===== src/rtl/fetch_pkg.sv =====
// Shared types and constants for the fetch stage: FSM encodings, group geometry
// and a saturating-add helper for the optional FETCH_PERF_EN counters.
package fetch_pkg;

  localparam int FETCH_WIDTH = 4;
  localparam int INST_W      = 32;
  localparam int LINE_BYTES  = 16;

  localparam logic [0:0] S_REQ  = 1'b0;
  localparam logic [0:0] S_WAIT = 1'b1;

  function automatic logic [31:0] sat_add(input logic [31:0] v, input logic [2:0] n);
    logic [32:0] s;
    s = {1'b0, v} + {30'd0, n};
    sat_add = s[32] ? 32'hFFFF_FFFF : s[31:0];
  endfunction

endpackage


===== src/rtl/fetch_align.sv =====
// Combinational line shifter: drops the words before the fetch offset so that
// inst0 is the first instruction at the fetch PC; vacated slots read as zero.
module fetch_align
  import fetch_pkg::*;
#(
  parameter int LINE_W = 128
) (
  input  logic [1:0]        offset,
  input  logic [LINE_W-1:0] line,
  output logic [INST_W-1:0] inst0,
  output logic [INST_W-1:0] inst1,
  output logic [INST_W-1:0] inst2,
  output logic [INST_W-1:0] inst3,
  output logic [2:0]        count
);

  logic [LINE_W-1:0] shifted;

  // word shift by offset zero-fills the upper slots
  always_comb begin
    shifted = line >> {offset, 5'd0};
    inst0   = shifted[31:0];
    inst1   = shifted[63:32];
    inst2   = shifted[95:64];
    inst3   = shifted[127:96];
    count   = 3'd4 - {1'b0, offset};
  end

endmodule


===== src/rtl/fetch_unit.sv =====
// Fetch stage: one outstanding 16-byte I-cache request, aligned group write to
// the instruction buffer, redirect/kill handling. Optional macro: FETCH_PERF_EN.
module fetch_unit
  import fetch_pkg::*;
#(
  parameter int                ADDR_W   = 32,
  parameter int                LINE_W   = 128,
  parameter logic [ADDR_W-1:0] RESET_PC = 32'h0000_1000
) (
  input  logic              clk,
  input  logic              reset,
  input  logic              redirect_valid,
  input  logic [ADDR_W-1:0] redirect_pc,
  output logic              ic_req_valid,
  input  logic              ic_req_ready,
  output logic [ADDR_W-1:0] ic_req_addr,
  input  logic              ic_resp_valid,
  input  logic [LINE_W-1:0] ic_resp_data,
  input  logic              ibuf_full,
  output logic [INST_W-1:0] inst0,
  output logic [INST_W-1:0] inst1,
  output logic [INST_W-1:0] inst2,
  output logic [INST_W-1:0] inst3,
  output logic [2:0]        inst_valid
`ifdef FETCH_PERF_EN
  ,
  output logic [31:0]       perf_fetch_groups,
  output logic [31:0]       perf_insts,
  output logic [31:0]       perf_stall_full,
  output logic [31:0]       perf_killed
`endif
);

  logic [0:0]        state;
  logic              kill;
  logic [ADDR_W-1:0] pc;
  logic [1:0]        offset;
  logic [ADDR_W-1:0] line_base;
  logic [ADDR_W-1:0] next_line;
  logic              handshake;
  logic              resp_accept;
  logic [INST_W-1:0] al_inst0, al_inst1, al_inst2, al_inst3;
  logic [2:0]        al_count;
  logic              unused_pc_bits;

  assign unused_pc_bits = ^pc[1:0];

  fetch_align #(.LINE_W(LINE_W)) u_align (
    .offset (offset),
    .line   (ic_resp_data),
    .inst0  (al_inst0),
    .inst1  (al_inst1),
    .inst2  (al_inst2),
    .inst3  (al_inst3),
    .count  (al_count)
  );

  // request side is combinational so ibuf_full gates the request in the same cycle
  always_comb begin
    line_base    = {pc[ADDR_W-1:4], 4'b0000};
    next_line    = line_base + ADDR_W'(LINE_BYTES);
    ic_req_addr  = line_base;
    ic_req_valid = !reset && (state == S_REQ) && !ibuf_full;
    handshake    = ic_req_valid && ic_req_ready;
    resp_accept  = (state == S_WAIT) && ic_resp_valid && !kill && !redirect_valid;
  end

  // FSM, pc and one-cycle buffer write registers; redirect always beats pc+16
  always_ff @(posedge clk) begin
    if (reset) begin
      state      <= S_REQ;
      kill       <= 1'b0;
      pc         <= RESET_PC;
      offset     <= 2'd0;
      inst0      <= 32'd0;
      inst1      <= 32'd0;
      inst2      <= 32'd0;
      inst3      <= 32'd0;
      inst_valid <= 3'd0;
    end else begin
      inst0      <= 32'd0;
      inst1      <= 32'd0;
      inst2      <= 32'd0;
      inst3      <= 32'd0;
      inst_valid <= 3'd0;
      case (state)
        S_REQ: begin
          if (redirect_valid) begin
            pc <= redirect_pc;
          end
          if (handshake) begin
            state  <= S_WAIT;
            offset <= pc[3:2];
            kill   <= redirect_valid;
          end
        end
        S_WAIT: begin
          if (ic_resp_valid) begin
            state <= S_REQ;
            kill  <= 1'b0;
            if (redirect_valid) begin
              pc <= redirect_pc;
            end else if (!kill) begin
              pc         <= next_line;
              inst0      <= al_inst0;
              inst1      <= al_inst1;
              inst2      <= al_inst2;
              inst3      <= al_inst3;
              inst_valid <= al_count;
            end
          end else if (redirect_valid) begin
            pc   <= redirect_pc;
            kill <= 1'b1;
          end
        end
        default: begin
          state <= S_REQ;
          kill  <= 1'b0;
        end
      endcase
    end
  end

`ifdef FETCH_PERF_EN
  logic resp_drop;
  assign resp_drop = (state == S_WAIT) && ic_resp_valid && (kill || redirect_valid);

  // saturating performance counters
  always_ff @(posedge clk) begin
    if (reset) begin
      perf_fetch_groups <= 32'd0;
      perf_insts        <= 32'd0;
      perf_stall_full   <= 32'd0;
      perf_killed       <= 32'd0;
    end else begin
      if (resp_accept) begin
        perf_fetch_groups <= sat_add(perf_fetch_groups, 3'd1);
        perf_insts        <= sat_add(perf_insts, al_count);
      end
      if ((state == S_REQ) && ibuf_full) begin
        perf_stall_full <= sat_add(perf_stall_full, 3'd1);
      end
      if (resp_drop) begin
        perf_killed <= sat_add(perf_killed, 3'd1);
      end
    end
  end
`endif

endmodule


===== config.mk =====
export PLATFORM = ihp-sg13g2
export DESIGN_NAME = fetch_unit
export DESIGN_NICKNAME = d
export VERILOG_FILES = /design/src/rtl/fetch_pkg.sv /design/src/rtl/fetch_align.sv /design/src/rtl/fetch_unit.sv
export SDC_FILE = /design/constraint.sdc
export NUM_CORES = 1
export LEC_CHECK = 0
export ABC_AREA = 0
export BUFFER_PORTS_ARGS = -buffer_cell sg13g2_buf_2
export CAP_MARGIN = 20
export CORE_MARGIN = 20
export CORE_UTILIZATION = 55
export CTS_CLUSTER_SIZE = 4
export DETAILED_ROUTE_END_ITERATION = 6
export GPL_ROUTABILITY_DRIVEN = 1
export PLACE_DENSITY = 0.95
export SLEW_MARGIN = 10
export SYNTH_ARGS = -nofsm -noshare
export SYNTH_HDL_FRONTEND = slang
export SYNTH_SLANG_ARGS = --single-unit

===== constraint.sdc =====
create_clock -name clk -period 1.95 [get_ports clk]
set_input_delay 0.0975 -clock clk [delete_from_list [all_inputs] [get_ports clk]]
set_output_delay 0.0975 -clock clk [all_outputs]
set_load 0.1 [all_outputs]

==> impl_results.md, run 1 <==
* Outcome: finished, violations left
* Violated checks: fanout limit
* Worst hold margin at approximately 12 ps
* Synth area leaders: sg13g2_dfrbpq_1, sg13g2_mux2_1, sg13g2_and2_1, sg13g2_nor2_1, sg13g2_buf_1
* Unique masters post-synth at 36
* Final slew viol count at 0
* Pre-Repair DR Iteration Count at 5
* Most used flip-flop cell after synthesis: sg13g2_dfrbpq_1
* DRT antenna net count at 0
* Post-synthesis sequential element count at between 150 and 200
* Minimum clock period after layout at around 1800 ps
* Global-route total usage across every layer at ~18%
* Fin Setup TNS at 0 ps
* Top-area cell type share of the netlist area at 54.4%
* Final hold violations at 0
* Clock-pin slew on the worst setup and hold paths at ~30 ps
* Initial DRC Count at approximately 1.3k
* Setup violation total in the final timing report at 0
* Number of instances on the worst hold path at 3
* CTS HTree Levels at 5
* Number of global-route vias before repair at 9218
* Maximum net fanout on the critical path at 8
* Setup clock skew after layout at 14.3 ps
* Critical path class: reg -> reg
* Kind of end point of the critical path: flop
* Most frequent cell after synthesis: sg13g2_dfrbpq_1
* Data arrival time at the worst-slack endpoint at ~2100 ps
* Cells on worst reg2reg path at 9
* Y dimension of the die at about 200 um
* Number of port buffers at about 320
* Grt total ovfl at 0
* Tapcell count at 0
* Static Leak at roughly 500 nW
* Die boundary width at 204 um
* Measured slew at the worst slew-check pin at between 300 and 400 ps
* Placed wire-length estimate after detailed placement at between 30000 and 40000 um
* Final period util at a little over nine tenths
* Post-layout util at a little over four fifths
* Detailed-route DRC error count at 0
* Share of final-layout standard cells stronger than drive strength 1 at a little over a quarter
* Combined area of all synthesized cells at 14900 um2
* Required time of the critical path at ~2200 ps
* IR Drop Worst-Case VDD at around 6800 uV
* Number of nets in the layout at roughly 1.6k
* Setup fix buffers added after clock tree synthesis at 0
* Synthesized area divided by synthesized cell count at 17.5 um2
* Worst min-delay path category: in -> reg
* Top-level port count at between 300 and 400
* Initial core utilization at a little under three fifths
* Standard cell core area at ~26000 um2
* Leading post-synthesis cells by instance count: sg13g2_dfrbpq_1, sg13g2_nor2_1, sg13g2_buf_1, sg13g2_and2_1, sg13g2_mux2_1
* Vias per cell at a little under 7
* Maximum clock rate at 546 MHz
* Synthesized netlist cell count at between 800 and 900
* Synthesis Warnings at 1
* Wire length of the first global-routing pass at 83200 um
* CTS tree: built
* Root buffer selected by CTS: sg13g2_buf_8
* Std-Cell Rows at 42
* Cell area power density at roughly 430 nW/um2
* Number of maximum-capacitance violations at 0
* Largest net degree at the start of global routing at 17
* Vias post-DR at about 9.9k
* Post-DR wirelength/cell at just over 40 um
* Setup repair after global routing missed its margin: no
* Startpoint types: flop
* Maximum root-to-sink buffer count at 3
* Antenna violations before repair at 0
* Number of inserted diodes at 0
* Overall routed net length at 60100 um
* Number of sinks handled by clock tree synthesis at ~170
* Sequential element share of the synthesized area at a little over half
* Number of clock buffers inserted by TritonCTS at slightly below 50
* Relative max-transition margin at between 80% and 90%
* Max-fanout violation count at 1
* Die outline area at between 40000 and 50000 um2
* Final weighted congestion of routability-driven global placement at approximately 0.63
* Worst skew pair latency at ~380 ps
* Layout overhead on the synthesized area at 46.3%
* Synth area leader: sg13g2_dfrbpq_1
[state kept, by name, indices dropped and copies added, names as in the netlist]
name        count
inst1          32
inst2          32
state           1
offset          2
inst3          32
inst0          32
pc             30
inst_valid      3
kill            1
[placed cells by master (no fill, tap or decap), drive strengths merged, types with 3 or more instances in the layout]
cell	netlist	final
a21oi	59	59
tiehi	1	165
or2	3	3
and2	70	70
nor3	14	14
inv	16	21
buf	95	457
dlygate4sd3	0	84
nor2	89	89
xnor2	9	9
mux2	68	68
nor2b	36	36
nand2	63	63
nand3	15	15
nand4	14	14
nand2b	4	4
a21o	3	3
tielo	1	4
a22oi	37	37
o21ai	54	54
a221oi	4	4
and4	4	4
nor4	14	14
xor2	5	5
dfrbpq	165	165
[critical path, stage by stage (launching register included)]
cell                  delay [ps]
sg13g2_dfrbpq_1              180
sg13g2_buf_1                 160
sg13g2_nand3b_1              180
sg13g2_buf_2                 170
sg13g2_buf_1                 160
sg13g2_nor3_1                180
sg13g2_xor2_1                140
sg13g2_nand2_1                60
sg13g2_a21oi_1               100
sg13g2_dlygate4sd3_1         380
[power by group]
part / internal (mW) / switching, mW / total [mW]
sequential: 4.65 / 0.0403 / 4.69
combinational: 0.353 / 0.579 / 0.932
clock: 2.44 / 1.31 / 3.75
total: 7.45 / 1.93 / 9.37
[layout make-up]
cell class,count,area [um2]
clock buffer,49,1500
clock inverter,5,27.2
fill,731,4320
inverter,16,87.1
multi-input combinational,573,5880
sequential,165,8080
tie,169,1230
timing repair buffer,492,4930
[routing by layer]
layer   GRT usage (%)  routed length, um  vias up
Metal5          0.316                688        -
Metal4           6.33               9650       80
Metal3           24.3              22700     1097
Metal2           46.3              27000     4685
Metal1              -                  -     4070
[worst paths after layout]
kind,startpoint,to,slack (ps)
hold reg to reg,pc[3]$_SDFFE_PP0P_,offset[1]$_SDFFE_PP0P_,320
setup / recovery,state$_SDFF_PP0_,pc[10]$_SDFFE_PP0P_,120
setup reg to reg,state$_SDFF_PP0_,pc[10]$_SDFFE_PP0P_,120
hold / removal,ic_resp_data[66],inst2[2]$_SDFF_PP0_,10
[cells by family after synthesis]
logic type / share of synthesized area [%]
buf+inv: 6.01
xor+xnor: 1.37
flops: 54.4
compound gates: 10.3
simple gates: 19.6
other cells: 0.0977
mux: 8.30
[what timing repair did]
item,in CTS,in global routing
hold endpoints to repair,111,0
resized for setup,0,1
hold buffers,84,0
endpoints found under the setup margin,0,1
[through the flow]
stage | instance area, um2 | setup WS, ps | total power, mW | cells
6_report | 21700 | 118 | 9.37 | 1469
5_1_grt | 21700 | 15.9 | 9.52 | 1469
4_1_cts | 21700 | 156 | 9.18 | 1469
3_5_place_dp | 18800 | 344 | 5.45 | 1331
3_3_place_gp | 18800 | 423 | 5.43 | 1331
2_1_floorplan | 16100 | 521 | 5.22 | 1018
Power figures use the tool's default switching activity.
==> run 2: changes to the inputs <==
- CAP_MARGIN: 20 -> unset
- clock period: 1.95 -> 2.4 ns (I/O delays scaled with it)
==> run 2 against run 1 <==
Core utilization fell by 1.1 points. Sequential share of layout area rose by 0.48 points. First-iteration DRC count rose by 1.9%. Non-clock buffer count fell by 18. Global-route usage fell by 0.62 points. Count of clock-buffer cells in the layout did not move. Wire length fell by 3.2%. Sequential power fell by 19%. Critical path depth fell by 1. Via count fell by 1.4%. The run still ends with fanout limit unresolved. Total power fell by 19%.
==> impl_results.md, run 2 (same netlist as run 1, synthesis figures left out) <==
* Outcome: finished, violations left
* Violated checks: fanout limit
* Number of port buffers at approximately 320
* Die outline area at 41800 um2
* Kind of end point of the critical path: flop
* Number of nets in the layout at approximately 1.6k
* Max-fanout violation count at 1
* Number of sinks handled by clock tree synthesis at approximately 170
* Setup fix buffers added after clock tree synthesis at 0
* Antenna violations before repair at 0
* Commonest non-fill, non-tap cell in the layout: sg13g2_buf_2
* Setup violation total in the final timing report at 0
* Hold-fix buffers at CTS at 70
* Vias post-DR at ~9.8k
* Wire length of the first global-routing pass at between 80000 and 90000 um
* Cell Count, Final, Fillers Out at 1451
* Slowest-stage cell, CP: sg13g2_buf_1
* Critical path class: reg -> reg
* Worst-path cell chain: buf_1, buf_1, buf_1, buf_1, and2_1, a21oi_1, o21ai_1, nor2b_1
* Std-Cell Rows at 42
* Share of final-layout standard cells stronger than drive strength 1 at about a quarter
* Number of clock buffers inserted by TritonCTS at 49
* Startpoint types: flop
* Number of inserted diodes at 0
* Largest net degree at the start of global routing at 17
* Inst Count DP at roughly 1.3k
* Measured slew at the worst slew-check pin at 417 ps
* Post-DR wirelength/cell at between 40 and 50 um
* Number of filler cells placed in the layout at roughly 780
* Worst skew pair latency at 380 ps
* Initial DRC Count at about 1.4k
* Global-route total usage across every layer at approximately 18%
* Relative max-transition margin at about 83%
* Slowest stage delay, CP at 270 ps
* Y dimension of the die at slightly above 200 um
* Final period util at about four fifths
* IR Drop Worst-Case VDD at about 12000 uV
* Gates resized, CTS repair at 0
* Fin Setup TNS at 0 ps
* Top-level port count at 330
* Setup repair after global routing missed its margin: no
* Maximum net fanout on the critical path at 8
* Required time of the critical path at roughly 2600 ps
* CTS tree: built
* Pre-Repair DR Iteration Count at 5
* Switching power at around 1.5 mW
* Maximum root-to-sink buffer count at 3
* Cell area power density at between 300 and 400 nW/um2
* Most prevalent standard cell on the critical path: sg13g2_buf_1
* DRT antenna net count at 0
* Total power draw at 7.56 mW
* Most frequent cells in the layout: sg13g2_buf_2, sg13g2_dfrbpq_1, sg13g2_tiehi
* Final weighted congestion of routability-driven global placement at about 0.62
* Root buffer selected by CTS: sg13g2_buf_8
* Initial core utilization at 57.0%
* CTS HTree Levels at 5
* Comb pwr share at under 10%
* Maximum clock rate at 511 MHz
* Cell family with most CP delay: buffers and inverters
* Part of the total power dissipated in sequential elements at between 50% and 60%
* Final hold violations at 0
* Data arrival time at the worst-slack endpoint at approximately 2200 ps
* Number of maximum-capacitance violations at 0
* Setup clock skew after layout at roughly 12 ps
* Static Leak at between 500 and 600 nW
* Clock-pin slew on the worst setup and hold paths at around 30 ps
* Die boundary width at around 200 um
* Minimum clock period after layout at between 1500 and 2000 ps
* Grt total ovfl at 0
* Net switching share of the total power at 20.1%
* P_int at about 6.0 mW
* Detailed-route DRC error count at 0
* Tapcell count at 0
* Worst min-delay path category: in -> reg
* Clock network power share at approximately 40%
* Standard cell core area at around 26000 um2
* Overall routed net length at just under 60000 um
* Number of global-route vias before repair at 9093
* Final slew viol count at 0
* Placed wire-length estimate after detailed placement at approximately 34000 um
* Vias per cell at about 6.8
* Buf/Inv on CP at 4
* Layout overhead on the synthesized area at 44.4%
run 2: changes by cell type in the layout (fill, tap and decap cells not counted):
cell / delta
sg13g2_buf_1: -1
sg13g2_nor3_2: -1
sg13g2_buf_4: -1
sg13g2_buf_2: -2
sg13g2_dlygate4sd3_1: -14
sg13g2_nor3_1: +1
run 2: area by class of cell:
type	count	area, um2	share of cell area, %
sequential	165	8080	37.7
timing repair buffer	474	4660	21.7
tie	169	1230	5.71
inverter	16	87.1	0.406
clock inverter	5	27.2	0.127
clock buffer	49	1500	7.01
multi-input combinational	573	5880	27.4
run 2: tightest hold or removal path: stages:
cell	delay, ps
sg13g2_buf_2	60
sg13g2_a21oi_1	110
sg13g2_nor2_1	60
run 2: through the flow:
stage               util [%]  instance area (um2)  setup WS, ps  hold slack (ps)
floorplan                  -                16100           407              207
global placement        72.1                18800           832              285
detailed placement      72.1                18800           698              288
CTS                     82.4                21500           598             2.27
global route            82.4                21500           379             10.5
finish                  82.4                21500           443             12.6
run 2: power groups by stage:
stage / sequential, mW / combinational (mW) / clock, mW
final: 3.81 / 0.734 / 3.01
after global routing: 3.82 / 0.762 / 3.11
after floorplan: 3.88 / 0.355 / 0
after global placement: 3.84 / 0.567 / 0
after detailed placement: 3.84 / 0.587 / 0
after CTS: 3.81 / 0.681 / 2.94
run 2: path summary, 6_finish.rpt:
path / start / to / slack, ps / cells after the start
setup reg to reg: offset[0]$_SDFFE_PP0P_ / inst0[7]$_SDFF_PP0_ / 440 / 8
hold / removal: ic_resp_data[84] / inst2[20]$_SDFF_PP0_ / 10 / 3
setup / recovery: offset[0]$_SDFFE_PP0P_ / inst0[7]$_SDFF_PP0_ / 440 / 8
hold reg to reg: pc[2]$_SDFFE_PP0P_ / offset[0]$_SDFFE_PP0P_ / 330 / 1
run 2: layer usage:
layer   global-route usage, %  wire length, um  share of wire [%]
Metal4                   4.77             8100                 14
Metal5                  0.108              437               0.75
Metal2                   45.3            26900                 46
Metal3                   24.3            22600                 39
==> run 3: changes to the inputs <==
- CORE_UTILIZATION: 55 -> 51
- PLACE_DENSITY: 0.95 -> 0.89
- clock period: 2.4 -> 1.9 ns (I/O delays scaled with it)
==> run 3 against run 2 <==
The run still ends with fanout limit unresolved. Hold slack improved by 22 ps. Global-route usage down 2.2 points. Core utilization shrank 4.8 points.
==> impl_results.md, run 3 (same netlist as run 1, synthesis figures left out) <==
* Initial DRC Count at between 900 and 1k
* Maximum clock rate at 557 MHz
* Area of the multi-input gates at approximately 6000 um2
* Slowest stage delay, CP at slightly below 400 ps
* Inst Count DP at 1338
* Outcome: finished, violations left
* Data arrival time at the worst-slack endpoint at roughly 2000 ps
* Startpoint of the most critical hold path: redirect_pc[16]
* Y dimension of the die at between 200 and 250 um
* Setup fix buffers added after clock tree synthesis at 0
* Placed Area at approximately 19000 um2
* Setup repair after global routing missed its margin: no
* Number of clock buffers inserted by TritonCTS at 49
* Final period util at between 90% and 100%
* Die outline area at about 44000 um2
* Minimum clock period after layout at ~1800 ps
* Std-Cell Rows at 44
* Vias post-DR at 9354
* Number of inserted diodes at 0
* Max-fanout violation count at 1
* Wire length the detailed router placed on Metal2 at ~26000 um
* Number of maximum-capacitance violations at 0
* Largest net degree at the start of global routing at 17
* Number of sinks handled by clock tree synthesis at between 150 and 200
* Setup violation total in the final timing report at 0
* Clock-pin slew on the worst setup and hold paths at ~30 ps
* Commonest non-fill, non-tap cell in the layout: sg13g2_buf_2
* DRT antenna net count at 0
* CTS HTree Levels at 5
* Cell area power density at between 400 and 500 nW/um2
* Share of final-layout standard cells stronger than drive strength 1 at a little over a quarter
* Final slew viol count at 0
* Fin Setup TNS at 0 ps
* Post-DR wirelength/cell at approximately 36 um
* Kind of end point of the critical path: flop
* CTS tree: built
* Sequential cell area in the final layout at about 8000 um2
* Top-level port count at 330
* Wire length of the first global-routing pass at 76200 um
* Pre-Repair DR Iteration Count at 7
* IR Drop Worst-Case VDD at between 6000 and 7000 uV
* Tapcell count at 0
* Overall routed net length at around 54000 um
* RR Startpoint: state$_SDFF_PP0_
* Standard cell core area at around 28000 um2
* Routed wire length on Metal3 at ~22000 um
* Grt total ovfl at 0
* Violated checks: fanout limit
* Static Leak at around 620 nW
* Measured slew at the worst slew-check pin at 317 ps
* Detailed-route DRC error count at 0
* Number of port buffers at between 300 and 400
* Most frequent cells in the layout: sg13g2_buf_2, sg13g2_dfrbpq_1, sg13g2_tiehi
* Maximum net fanout on the critical path at 8
* Startpoint types: flop
* Layout overhead on the synthesized area at 47.8%
* Worst min-delay path category: in -> reg
* Number of filler cells placed in the layout at slightly below 1k
* Root buffer selected by CTS: sg13g2_buf_8
* Startpoint of the most critical setup path: state$_SDFF_PP0_
* Placed wire-length estimate after detailed placement at about 34000 um
* Slowest-stage cell, CP: sg13g2_dlygate4sd3_1
* Relative max-transition margin at around 87%
* Number of nets in the layout at around 1.6k
* Setup clock skew after layout at between 15 and 20 ps
* Maximum root-to-sink buffer count at 3
* Worst skew pair latency at approximately 380 ps
* Cell Count, Final, Fillers Out at 1486
* Global-route total usage across every layer at ~16%
* Critical path class: reg -> reg
* Number of global-route vias before repair at 8863
* Vias per cell at 6.29
* Initial core utilization at 52.5%
* Required time of the critical path at around 2200 ps
* Final hold violations at 0
* Worst-path cell chain: buf_2, nand3b_1, buf_2, buf_1, nor3_1, xor2_1, nor2_1, nor3_1, dlygate4sd3_1
* Post-layout instance area at 22000 um2
* Final weighted congestion of routability-driven global placement at approximately 0.64
* Die boundary width at about 210 um
* Wire length on Metal4 at roughly 5700 um
* Antenna violations before repair at 0
-- run 3: cell count changes in the layout (fill, tap and decap cells not counted) --
cell / previous run / this run
sg13g2_buf_1: 80 / 87
sg13g2_buf_2: 324 / 326
sg13g2_buf_4: 0 / 1
sg13g2_buf_8: 33 / 34
sg13g2_dlygate4sd3_1: 70 / 94
sg13g2_nor3_1: 14 / 13
sg13g2_nor3_2: 0 / 1
-- run 3: critical path: cells and delay by family (launching register included) --
family | cells | cell delay, ps
simple gates | 4 | 500
buf+inv | 4 | 850
xor+xnor | 1 | 140
flops | 1 | 190
-- run 3: final timing paths --
check	to	slack (ps)	cells after the start
worst min register to register	offset[1]$_SDFFE_PP0P_	320	1
worst max register to register	pc[7]$_SDFFE_PP0P_	100	9
worst min-delay path	pc[16]$_SDFFE_PP0P_	30	4
worst max-delay path	pc[7]$_SDFFE_PP0P_	100	9
-- run 3: cell type report --
| cell class | count | area share, % |
|---|---|---|
| Multi-Input combinational cell | 573 | 26.8 |
| Sequential cell | 165 | 36.8 |
| Tie cell | 169 | 5.58 |
| Inverter | 16 | 0.396 |
| Timing Repair Buffer | 509 | 23.5 |
| Clock buffer | 49 | 6.85 |
| Clock inverter | 5 | 0.124 |
-- run 3: metal layers --
layer / global-route usage (%) / share of wire, %
Metal3: 21.8 / 40
Metal5: 0.172 / 0.58
Metal4: 2.59 / 11
Metal2: 40.6 / 48
-- run 3: report_power, final --
part	switching (mW)	internal, mW	total (mW)
clock	1.28	2.51	3.78
sequential	0.0416	4.77	4.82
combinational	0.567	0.374	0.941
total	1.88	7.66	9.54
-- run 3: what timing repair did --
action / CTS / global route
gates resized for setup: 0 / 2
hold buffers: 94 / 0
hold endpoints to repair: 120 / 0
endpoints found under the setup margin: 0 / 2
-- run 3: stage by stage --
stage | util, % | setup WS, ps | hold WS [ps] | power, mW
after floorplan | - | 471 | 182 | 5.36
after global placement | 66.7 | 457 | 263 | 5.58
after detailed placement | 66.7 | 380 | 265 | 5.60
after CTS | 77.5 | 62.3 | 14.9 | 9.41
after global routing | 77.5 | 47.8 | 19.5 | 9.72
final | 77.5 | 104 | 34.6 | 9.54
